### config.mk
export PLATFORM = asap7
export DESIGN_NAME = qpsk_llr_packer
export DESIGN_NICKNAME = d
export VERILOG_FILES = /design/src/rtl/qpsk_llr_packer.sv
export SDC_FILE = /design/constraint.sdc
export NUM_CORES = 1
export LEC_CHECK = 0
export BUFFER_PORTS_ARGS = -buffer_cell BUFx2_ASAP7_75t_R
export CORE_MARGIN = 1
export CORE_UTILIZATION = 32
export CORNER = WC
export DETAILED_ROUTE_END_ITERATION = 10
export PLACE_DENSITY = 0.47
export SLEW_MARGIN = 20
export SYNTH_ARGS = -nofsm -noshare
export SYNTH_HDL_FRONTEND = slang
export SYNTH_SLANG_ARGS = --single-unit
### constraint.sdc
# times in ps, capacitances in fF
create_clock -name i_core_clk -period 1080 [get_ports i_core_clk]
set_clock_uncertainty 5 [all_clocks]
set_input_delay 108 -clock i_core_clk [delete_from_list [all_inputs] [get_ports i_core_clk]]
set_output_delay 108 -clock i_core_clk [all_outputs]
set_load 2 [all_outputs]
### src/rtl/qpsk_llr_packer.sv
// qpsk_llr_packer
// Turns strobed pairs of QPSK soft values into noise-scaled, saturated 8-bit LLRs.
// Each strobe yields one 32-bit word, tagged with an end-of-user flag.
// Words pass through a small first-word-fall-through FIFO with a ready/valid output.
// Upstream is throttled through a registered hold flag.
module qpsk_llr_packer #(
    parameter int P_GAIN       = 3,
    parameter int P_FIFO_DEPTH = 4
) (
    input  logic        i_core_clk,
    input  logic        i_rx_rst,
    input  logic        i_user_start,
    input  logic [15:0] i_cur_user_re_amounts,
    input  logic        i_data_strobe,
    input  logic [15:0] i_re0_data_i,
    input  logic [15:0] i_re0_data_q,
    input  logic [15:0] i_re1_data_i,
    input  logic [15:0] i_re1_data_q,
    input  logic [15:0] i_noise_data,
    output logic        o_hold,
    output logic        o_llr_valid,
    input  logic        i_llr_ready,
    output logic [31:0] o_llr_data,
    output logic        o_llr_last,
    output logic        o_overflow
);

    localparam int LP_AW = $clog2(P_FIFO_DEPTH);
    localparam int LP_CW = LP_AW + 1;
    localparam int LP_OW = LP_CW + 1;
    localparam int LP_XW = 24;

    // floor(log2(v)); zero maps to zero
    function automatic logic [3:0] f_floor_log2(input logic [15:0] v);
        logic [3:0] r;
        r = '0;
        for (int k = 0; k < 16; k++) begin
            if (v[k]) begin
                r = 4'(k);
            end
        end
        return r;
    endfunction

    // ---------------------------------------------------------------
    // Stage 1: capture, noise exponent, RE counting
    // ---------------------------------------------------------------
    logic              r_s1_valid;
    logic              r_s1_last;
    logic [3:0]        r_s1_shift;
    logic [3:0][15:0]  r_s1_lane;
    logic [15:0]       r_cnt;
    logic [15:0]       r_amt;

    logic [3:0][15:0]  w_in_lane;
    logic [15:0]       w_cnt_base;
    logic [15:0]       w_amt_cur;
    logic [16:0]       w_cnt_plus2;
    logic              w_last;
    logic              w_zero_re1;

    assign w_in_lane   = {i_re1_data_q, i_re1_data_i, i_re0_data_q, i_re0_data_i};
    // a user start in the same cycle makes this strobe the first pair of the new user
    assign w_cnt_base  = i_user_start ? 16'd0 : r_cnt;
    assign w_amt_cur   = i_user_start ? i_cur_user_re_amounts : r_amt;
    assign w_cnt_plus2 = {1'b0, w_cnt_base} + 17'd2;
    assign w_last      = (w_cnt_plus2 >= {1'b0, w_amt_cur});
    assign w_zero_re1  = w_last && w_amt_cur[0];

    // Register the RE pair, the noise exponent and the user bookkeeping
    always_ff @(posedge i_core_clk or posedge i_rx_rst) begin
        if (i_rx_rst) begin
            r_s1_valid <= 1'b0;
            r_s1_last  <= 1'b0;
            r_s1_shift <= '0;
            r_s1_lane  <= '0;
            r_cnt      <= '0;
            r_amt      <= '0;
        end else begin
            r_s1_valid <= i_data_strobe;
            if (i_user_start) begin
                r_cnt <= '0;
                r_amt <= i_cur_user_re_amounts;
            end
            if (i_data_strobe) begin
                r_cnt        <= w_last ? 16'd0 : w_cnt_plus2[15:0];
                r_s1_last    <= w_last;
                r_s1_shift   <= f_floor_log2(i_noise_data);
                r_s1_lane[0] <= w_in_lane[0];
                r_s1_lane[1] <= w_in_lane[1];
                // odd user length: the second RE of the final pair does not exist
                r_s1_lane[2] <= w_zero_re1 ? 16'd0 : w_in_lane[2];
                r_s1_lane[3] <= w_zero_re1 ? 16'd0 : w_in_lane[3];
            end
        end
    end

    // ---------------------------------------------------------------
    // Stage 2: gain, noise scaling and symmetric saturation per lane
    // ---------------------------------------------------------------
    logic [3:0][7:0] w_s2_byte;

    generate
        for (genvar gi = 0; gi < 4; gi++) begin : g_lane
            logic signed [LP_XW-1:0] w_ext;
            logic signed [LP_XW-1:0] w_scaled;
            assign w_ext    = {{(LP_XW-16){r_s1_lane[gi][15]}}, r_s1_lane[gi]};
            // arithmetic right shift keeps negative values rounding toward -inf
            assign w_scaled = (w_ext <<< P_GAIN) >>> r_s1_shift;
            // clamp to +/-127 so the code -128 never appears
            assign w_s2_byte[gi] = (w_scaled > 24'sd127)  ? 8'h7F :
                                   (w_scaled < -24'sd127) ? 8'h81 :
                                   w_scaled[7:0];
        end
    endgenerate

    logic        r_s2_valid;
    logic        r_s2_last;
    logic [31:0] r_s2_data;

    // Register the packed LLR word and its end-of-user flag
    always_ff @(posedge i_core_clk or posedge i_rx_rst) begin
        if (i_rx_rst) begin
            r_s2_valid <= 1'b0;
            r_s2_last  <= 1'b0;
            r_s2_data  <= '0;
        end else begin
            r_s2_valid <= r_s1_valid;
            if (r_s1_valid) begin
                r_s2_data <= w_s2_byte;
                r_s2_last <= r_s1_last;
            end
        end
    end

    // ---------------------------------------------------------------
    // Stage 3: first-word-fall-through FIFO
    // ---------------------------------------------------------------
    logic [32:0]      r_mem [P_FIFO_DEPTH];
    logic [LP_AW-1:0] r_wr_ptr;
    logic [LP_AW-1:0] r_rd_ptr;
    logic [LP_CW-1:0] r_count;
    logic             r_overflow;
    logic             r_hold;

    logic             w_rd;
    logic             w_full;
    logic             w_wr;
    logic             w_drop;
    logic [32:0]      w_head;
    logic [LP_OW-1:0] w_occ;

    assign o_llr_valid = (r_count != '0);
    assign w_rd        = o_llr_valid && i_llr_ready;
    assign w_full      = (r_count == LP_CW'(P_FIFO_DEPTH));
    // a same-cycle read frees the slot, so a full FIFO still accepts the word
    assign w_wr        = r_s2_valid && (!w_full || w_rd);
    assign w_drop      = r_s2_valid && w_full && !w_rd;
    assign w_head      = r_mem[r_rd_ptr];

    // Storage array; contents are meaningless while the count says empty
    always_ff @(posedge i_core_clk) begin
        if (w_wr) begin
            r_mem[r_wr_ptr] <= {r_s2_last, r_s2_data};
        end
    end

    // Pointer and occupancy bookkeeping
    always_ff @(posedge i_core_clk or posedge i_rx_rst) begin
        if (i_rx_rst) begin
            r_wr_ptr <= '0;
            r_rd_ptr <= '0;
            r_count  <= '0;
        end else begin
            if (w_wr) begin
                r_wr_ptr <= r_wr_ptr + 1'b1;
            end
            if (w_rd) begin
                r_rd_ptr <= r_rd_ptr + 1'b1;
            end
            r_count <= r_count + LP_CW'(w_wr) - LP_CW'(w_rd);
        end
    end

    // Sticky drop flag, cleared when a new user begins
    always_ff @(posedge i_core_clk or posedge i_rx_rst) begin
        if (i_rx_rst) begin
            r_overflow <= 1'b0;
        end else if (w_drop) begin
            r_overflow <= 1'b1;
        end else if (i_user_start) begin
            r_overflow <= 1'b0;
        end
    end

    // Words held or in flight, after the word leaving this cycle
    assign w_occ = {1'b0, r_count} - LP_OW'(w_rd) + LP_OW'(r_s1_valid) + LP_OW'(r_s2_valid);

    // Ask upstream to pause once only one slot of headroom remains
    always_ff @(posedge i_core_clk or posedge i_rx_rst) begin
        if (i_rx_rst) begin
            r_hold <= 1'b0;
        end else begin
            r_hold <= (w_occ >= LP_OW'(P_FIFO_DEPTH - 1));
        end
    end

    assign o_hold     = r_hold;
    assign o_overflow = r_overflow;
    assign o_llr_data = o_llr_valid ? w_head[31:0] : 32'd0;
    assign o_llr_last = o_llr_valid ? w_head[32] : 1'b0;

endmodule
==> results of run 1 <==
## logic make-up after synthesis
logic type               synth area share
adder cells (fa/ha/maj)           0.00566
flip-flops                          0.378
AND/OR/NAND/NOR                     0.203
XOR/XNOR                          0.00973
buffers and inverters              0.0868
AO/OA/AOI/OAI                       0.316
other                            0.000177
## stage by stage
step                worst slack, ps  hold WS [ps]  area [um2]   util
floorplan                       275          70.8         253      -
global placement                146          73.0         261  0.341
detailed placement              143          73.4         261  0.341
CTS                             163         0.390         274  0.359
global route                    139         0.240         276  0.361
finish                          162          6.23         276  0.361
## cell type report
| class | count | share of cell area |
|---|---|---|
| Multi-Input combinational cell | 1270 | 0.478 |
| Sequential cell | 277 | 0.338 |
| Timing Repair Buffer | 233 | 0.0676 |
| Inverter | 209 | 0.0337 |
| Clock buffer | 31 | 0.0297 |
| Tap cell | 256 | 0.0270 |
| Tie cell | 145 | 0.0230 |
| Clock inverter | 3 | 0.00243 |
## final timing paths
kind / end / slack, ps / from
worst max-delay path: g_lane[2].w_ext[2]$_DFFE_PP0P_ / 162 / r_cnt[2]$_DFF_PP0_
worst min-delay path: r_amt[3]$_DFF_PP0_ / 6 / i_cur_user_re_amounts[3]
worst max register to register: g_lane[2].w_ext[2]$_DFFE_PP0P_ / 162 / r_cnt[2]$_DFF_PP0_
worst min register to register: r_mem[3][24]$_DFFE_PP_ / 72 / r_mem[3][24]$_DFFE_PP_
max in group asynchronous: g_lane[3].w_ext[13]$_DFFE_PP0P_ / 849 / i_rx_rst
min in group asynchronous: o_hold$_DFF_PP0_ / 9 / i_rx_rst
## flip-flops by register name (all words and copies together), names as in the netlist
name / count
r_s2_data: 32
o_overflow: 1
r_s1_last: 1
r_s1_valid: 1
r_s2_valid: 1
r_rd_ptr: 2
o_hold: 1
r_mem: 132
g_lane.w_ext: 64
r_amt: 16
r_count: 3
r_wr_ptr: 2
r_cnt: 16
r_s2_last: 1
r_s1_shift: 4
## placed cells by master (no fill, tap or decap), drive strengths merged, types with 3 or more instances in the layout
| cell | netlist | final |
|---|---|---|
| NOR2 | 35 | 35 |
| DFFHQN | 132 | 132 |
| OAI21 | 9 | 9 |
| AND2 | 47 | 47 |
| INV | 209 | 211 |
| XNOR2 | 14 | 14 |
| AOI22 | 3 | 3 |
| OA21 | 250 | 250 |
| AOI211 | 7 | 7 |
| NAND2 | 286 | 286 |
| OR4 | 20 | 20 |
| OR2 | 26 | 26 |
| AO31 | 6 | 6 |
| NOR3 | 7 | 7 |
| AO21 | 85 | 85 |
| AOI21 | 50 | 50 |
| AO211 | 3 | 3 |
| AND5 | 3 | 3 |
| OA31 | 5 | 5 |
| AND4 | 10 | 10 |
| FA | 3 | 3 |
| DFFASRHQN | 145 | 145 |
| AO22 | 61 | 61 |
| BUF | 162 | 264 |
| OR5 | 7 | 7 |
| OA211 | 173 | 173 |
| AO221 | 15 | 15 |
| OR3 | 78 | 78 |
| TIEHI | 1 | 145 |
| AO32 | 17 | 17 |
| MAJ | 6 | 6 |
| AND3 | 37 | 37 |
## where the power goes
part	internal, mW	leakage [nW]	switching (mW)
clock network	0.128	186	0.0922
registers	0.345	776	0.0582
logic	0.267	1780	0.222
total	0.739	2750	0.373
## layer usage
layer / GRT usage / vias up / share of wire
M1: - / 6952 / -
M2: 0.195 / 10100 / 0.47
M3: 0.141 / 597 / 0.46
M4: 0.0119 / 103 / 0.051
M5: 0.0120 / 0 / 0.024
M6: 0 / 0 / 0
M7: 0 / - / 0
==> impl_metrics.toml, run 1 <==
[floorplan]
die-height_um = 29.8
start_util = 0.323
die_width_um = 29.8
coreArea_um2 = 764
boundaryPins = 137
dieArea_um2 = 887
placementRows = 102

[finish]
syn2layout_area_growth_pct = 11.8
regArea_um2 = 93.5
drive_gt1_frac = 0.387
fin_nets = 2259
fillers = 3804
n_antenna_cell = 0
stdcell_count = 2424
multiInputGateArea_um2 = 132

[power]
p_leak_nw = 2750
power.density_nw_per_um2 = 4030
power_mw = 1.11
vdd_drop_max_v = 0.00150

[critical_path]
crit_cells = 9
crit_family = "compound AO/OA/AOI/OAI gates"
path_class = "reg -> reg"
cpMaxStageDelayCell = "DFFASRHQNx1"
critical_path_peak_fanout = 32
r2r_cells = 9
cp-start-kind = "register"
cp_slowest_stage_delay_ps = 141
path_cells = "OR3x1, OR3x1, OR4x2, AO32x1, AO32x1, AOI211x1, AO211x2, OA21x2, AO22x2"
critPathBufInv = 0
cp.arrival_ps = 1005
cp-end-kind = "register"
crit_required_ps = 1167

[status]
status = "finished, final reports clean"

[clock_network]
clock_path_buffers = 3
clock_latency_ps = 133
htree_levels = 1
cts_resized = 0
cts.sink_count = 277
cts_root_buf = "BUFx8"
cts_tree = "built"
hold_buffers = 60
cts_setup_buffers = 0
clk_pin_slew_worst_paths_ps = 24
cts_buffers = 19

[global_route]
grt_pass1_vias = 15900
grt_usage = 0.0737
grt_max_degree = 78
overflow = 0
grt_pass1_wl_um = 8610

[timing]
period_minus_slack_ps = 918
rsz0062_at_grt = "no"
tns_ps = 0
fmax_mhz = 1090
min_period_over_period = 0.850
drv_slew = 0
relSlewSlack = 0.248
setup_viol = 0
finalHoldViolCount = 0
worstMarginPinSlew_ps = 241

[detailed_routing]
wl_m2_um = 2610
m3WireLength_um = 2570
dr_wl_m4_um = 286
drc_errors = 0
via_per_inst = 7.30
post_drt_wl_per_cell_um = 2.31
ant_nets = 0
num_vias = 17700
firstDrtPassIters = 4
first_iter_violations = 420
wl_um = 5600

[worst_hold_path]
hold_depth = 2
hp-class = "in -> reg"

[synth]
yosysWarnings = 1
syn_area_per_cell_um2 = 0.129
synth.top_cells.by_count = "NAND2x1, OA21x2, INVx1"
yosysTopAreaCell = "DFFASRHQNx1"
ys_ff_latch = 277
synthArstFlopShare = 0.523
yosysSeqAreaShare = 0.378
yosysTopAreaCellShare = 0.222
yosysMostFrequentCell = "NAND2x1"
syn_area_um2 = 247
synth_area_leaders = "DFFASRHQNx1, DFFHQNx1, OA21x2, NAND2x1, OA211x2"
ys_types = 43
ys.flop_type = "DFFASRHQNx1"
syn_inst = 1919

[placement]
hpwl_um = 3870
dp.cells = 2319
port_buffers = 135
gp_congestion = 0.549

[run]
maxCapViolCount = 0
(Power assumes the default switching activity.)
==> inputs of run 2 (changes only) <==
- REMOVE_ABC_BUFFERS: unset -> 1
==> run 2 against run 1 <==
Die area stayed put. Power shrank 1.3%. Non-clock buffer count down 18. Sequential power barely moved. Sequential cell count did not move. Wire length fell by 1.4%. Combinational power is essentially flat. Global-route usage fell by 0.12 points. Core utilization shrank 0.32 points. Setup slack improved by 0.11 ps. Sequential share of layout area rose by 0.30 points.
==> impl_metrics.toml, run 2 (synthesized netlist as in run 1, its figures left out) <==
[status]
status = "finished, final reports clean"

[placement]
hpwl_um = 3790
port_buffers = 135
dpl_cell_area_um2 = 261
place_ws_ps = 168
gp_congestion = 0.572

[timing]
fmax_mhz = 1090
worstMarginPinSlew_ps = 236
setup_ws_ps = 162
relSlewSlack = 0.262
min_period_over_period = 0.850
finalHoldViolCount = 0
drv_slew = 0
rsz0062_at_grt = "no"
setup_viol = 0
period_minus_slack_ps = 918
hold-worst-slack_ps = 8.15

[floorplan]
boundaryPins = 137
die-height_um = 29.8
start_util = 0.323
coreArea_um2 = 764
placementRows = 102
dieArea_um2 = 887
die_width_um = 29.8

[run]
maxCapViolCount = 0

[worst_hold_path]
hp-class = "in -> reg"

[detailed_routing]
firstDrtPassIters = 4
drc_errors = 0
post_drt_wl_per_cell_um = 2.30
ant_nets = 0
num_vias = 17600
first_iter_violations = 407
wl_um = 5520
via_per_inst = 7.33

[clock_network]
clk_pin_slew_worst_paths_ps = 23
clock_latency_ps = 129
cts.sink_count = 277
cts_tree = "built"
htree_levels = 1
clock_path_buffers = 3
cts_resized = 0
cts_root_buf = "BUFx8"
cts_buffers = 19
cts_setup_buffers = 0

[finish]
n_antenna_cell = 0
final_cell_mix = "NAND2x1, OA21x2, INVx1"
fin_nets = 2241
largest_reg_flops = 132
regMostFlops = "r_mem"
fillers = 3800
drive_gt1_frac = 0.382
design_area_um2 = 274
final_common_cell = "NAND2x1"
syn2layout_area_growth_pct = 10.8

[global_route]
grt_pass1_wl_um = 8470
overflow = 0
grt_max_degree = 92
grt_usage = 0.0724
grt_pass1_vias = 15600

[power]
p_leak_nw = 2700
power.density_nw_per_um2 = 4020
power_mw = 1.10
vdd_drop_max_v = 0.00159

[critical_path]
cp-end-kind = "register"
crit_required_ps = 1165
cp.arrival_ps = 1003
cp-start-kind = "register"
path_class = "reg -> reg"
critical_path_peak_fanout = 32
-- run 2: area by class of cell --
type	instances	area, um2	share of cell area
Tap cell	256	7.46	0.0273
Tie cell	145	6.34	0.0232
Inverter	209	9.30	0.0340
Sequential cell	277	93.5	0.341
Clock buffer	27	7.16	0.0261
Multi-Input combinational cell	1270	132	0.483
Clock inverter	7	0.758	0.00277
Timing Repair Buffer	215	17.2	0.0627
-- run 2: path summary, 6_finish.rpt --
kind | slack, ps | end | depth (start not counted) | from
max in group asynchronous | 860 | r_s2_valid$_DFF_PP0_ | 3 | i_rx_rst
hold / removal | 8 | r_amt[13]$_DFF_PP0_ | 3 | i_cur_user_re_amounts[13]
hold reg to reg | 73 | r_mem[1][15]$_DFFE_PP_ | 1 | r_mem[1][15]$_DFFE_PP_
setup / recovery | 162 | g_lane[3].w_ext[1]$_DFFE_PP0P_ | 9 | r_cnt[1]$_DFF_PP0_
setup reg to reg | 162 | g_lane[3].w_ext[1]$_DFFE_PP0P_ | 9 | r_cnt[1]$_DFF_PP0_
min in group asynchronous | 12 | g_lane[1].w_ext[6]$_DFFE_PP0P_ | 2 | i_rx_rst
-- run 2: what timing repair did --
| action | in CTS | in global routing |
|---|---|---|
| endpoints found under the hold margin | 41 | 9 |
| hold buffers | 41 | 9 |
| setup endpoints to repair | 0 | 0 |
-- run 2: power breakdown --
part	internal [mW]	switching (mW)	total, mW
registers	0.345	0.0586	0.404
logic	0.268	0.222	0.491
clock network	0.112	0.0922	0.205
-- run 2: critical path, cell delays in order (launching register included) --
cell and delay [ps]:
DFFASRHQNx1 144, OR3x1 98, OR3x1 84, OR4x2 96, AO32x1 50, AO32x1 68, AOI211x1 31, AO211x2 83
OA21x2 130, AO22x2 69
-- run 2: per-layer routing --
metal	global-route usage	wire length, um	vias to the layer above
M1	-	-	6916
M2	0.190	2550	9908
M3	0.137	2510	712
M4	0.0138	330	103
M5	0.0143	132	0
M6	0	0	0
M7	0	0	-
-- run 2: per-stage QoR --
step / std cells / util / setup TNS (ps)
finish: 2406 / 0.358 / 0
floorplan: 1901 / - / -14636
detailed placement: 2318 / 0.341 / 0
CTS: 2393 / 0.356 / 0
global route: 2406 / 0.358 / 0
global placement: 2318 / 0.341 / 0
==> inputs of run 3 (changes only) <==
- CORE_UTILIZATION: 32 -> 45
- PLACE_DENSITY: 0.47 -> unset
- RECOVER_POWER: unset -> 25
==> run 3 against run 2 <==
The run now ends with max-slew violations unresolved. Register-to-register slack better by 55 ps. Global-route usage up 1.9 points. Clock power decreased by 10%. Final cell count shrank 5.0%. Largest power group unchanged. Highest routed layer unchanged.
==> impl_metrics.toml, run 3 (synthesized netlist as in run 1, its figures left out) <==
[clock_network]
cts_buffers = 18
cts_resized = 0
clock_latency_ps = 127
clk_pin_slew_worst_paths_ps = 23
clock_path_buffers = 3
cts_root_buf = "BUFx8"
htree_levels = 1
cts.sink_count = 277
cts_tree = "built"

[critical_path]
r2r_cells = 9
path_cells = "OR3x1, OR3x1, OR4x2, AO32x1, AO32x1, AOI211x1, AO211x2, OA21x2, AO22x1"
critPathBufInv = 0
cp.arrival_ps = 945
path_class = "reg -> reg"
cp-start-kind = "register"
crit_start = "r_cnt[1]$_DFF_PP0_"
crit_cells = 9
cp_slowest_stage_delay_ps = 146
cpMaxStageDelayCell = "DFFASRHQNx1"
regToRegStartpoint = "r_cnt[1]$_DFF_PP0_"
crit_required_ps = 1162
cp-end-kind = "register"
critical_path_peak_fanout = 32
crit_path_end = "g_lane[2].w_ext[14]$_DFFE_PP0P_"
worstReg2RegEnd = "g_lane[2].w_ext[14]$_DFFE_PP0P_"
rrSetupSlack_ps = 217
crit_family = "compound AO/OA/AOI/OAI gates"

[finish]
n_antenna_cell = 0
regMostFlops = "r_mem"
syn2layout_area_growth_pct = 8.68
fin_nets = 2206
final_cell_mix = "NAND2x1, OA21x2, INVx1"
final_common_cell = "NAND2x1"
post-route-util = 0.495
largest_reg_flops = 132
drive_gt1_frac = 0.371

[timing]
finalHoldViolCount = 0
relSlewSlack = -1.09
setup_viol = 0
min_period_over_period = 0.799
hold-worst-slack_ps = 7.19
drv_slew = 127
fmax_mhz = 1160
worstMarginPinSlew_ps = 669
period_minus_slack_ps = 863
setup_ws_ps = 217
rsz0062_at_grt = "no"

[detailed_routing]
via_per_inst = 7.61
post_drt_wl_per_cell_um = 2.19
num_vias = 17400
ant_nets = 0
wl_um = 5010
firstDrtPassIters = 4
drc_errors = 0
first_iter_violations = 355

[global_route]
grt_max_degree = 101
overflow = 0
grt_pass1_vias = 15500
grt_pass1_wl_um = 7870
grt_usage = 0.0912

[floorplan]
boundaryPins = 137
start_util = 0.455
placementRows = 86
dieArea_um2 = 647
die_width_um = 25.4
coreArea_um2 = 543
die-height_um = 25.4

[status]
status = "finished, violations left"
violations = "max-slew violations"

[worst_hold_path]
hold_depth = 2
hp-class = "in -> reg"

[power]
p_leak_nw = 2660
vdd_drop_max_v = 0.00182
power.density_nw_per_um2 = 4010

[placement]
hpwl_um = 3420
place_ws_ps = 225
port_buffers = 135
gp_congestion = 0.568

[run]
maxCapViolCount = 0
## run 3: changes by cell type in the layout (fill, tap and decap cells not counted), sizes merged
cell,change
BUF,-38
CKINVDC,+2
INV,-1
## run 3: repair_timing
item                      CTS  global route
setup buffers               0             0
hold endpoints to repair    3            11
hold buffers                3            11
## run 3: cell type report
class | count | area [um2]
Clock buffer | 23 | 6.12
Tie cell | 145 | 6.34
Multi-Input combinational cell | 1270 | 132
Sequential cell | 277 | 93.5
Fill cell | 2881 | 274
Clock inverter | 8 | 1.20
Timing Repair Buffer | 181 | 15.0
Tap cell | 172 | 5.02
Inverter | 209 | 9.26
## run 3: routing by layer
| metal | wire, um | GRT usage | vias to the layer above |
|---|---|---|---|
| M7 | 0 | 0 | - |
| M6 | 0 | 0 | 0 |
| M5 | 101 | 0.0143 | 0 |
| M4 | 357 | 0.0193 | 87 |
| M3 | 2320 | 0.175 | 705 |
| M2 | 2230 | 0.238 | 9753 |
| M1 | - | - | 6844 |
## run 3: power by group
group / internal [mW] / leakage, nW / switching (mW)
clock network: 0.0959 / 144 / 0.0879
registers: 0.345 / 776 / 0.0584
logic: 0.268 / 1740 / 0.218
total: 0.709 / 2660 / 0.365
## run 3: worst min path at each step
| stage | from | end | slack, ps |
|---|---|---|---|
| 3_3_place_gp | r_mem[1][15]$_DFFE_PP_ | r_mem[1][15]$_DFFE_PP_ | 73 |
| 4_1_cts | i_re1_data_q[4] | g_lane[3].w_ext[4]$_DFFE_PP0P_ | 0.1 |
| 5_1_grt | i_re1_data_i[9] | g_lane[2].w_ext[9]$_DFFE_PP0P_ | 0.06 |
| 6_report | i_re1_data_i[9] | g_lane[2].w_ext[9]$_DFFE_PP0P_ | 7 |
| 3_5_place_dp | r_mem[3][8]$_DFFE_PP_ | r_mem[3][8]$_DFFE_PP_ | 73 |
| 2_1_floorplan | r_mem[1][32]$_DFFE_PP_ | r_mem[1][32]$_DFFE_PP_ | 71 |
## run 3: per-stage QoR
step                      cell area [um2]  setup TNS [ps]  instances  power, mW
after floorplan                       241          -14636       1901      0.821
after global placement                258               0       2232      0.885
after detailed placement              258               0       2232      0.889
after CTS                             266               0       2266       1.07
after global routing                  269               0       2285       1.12
final                                 269               0       2285       1.08
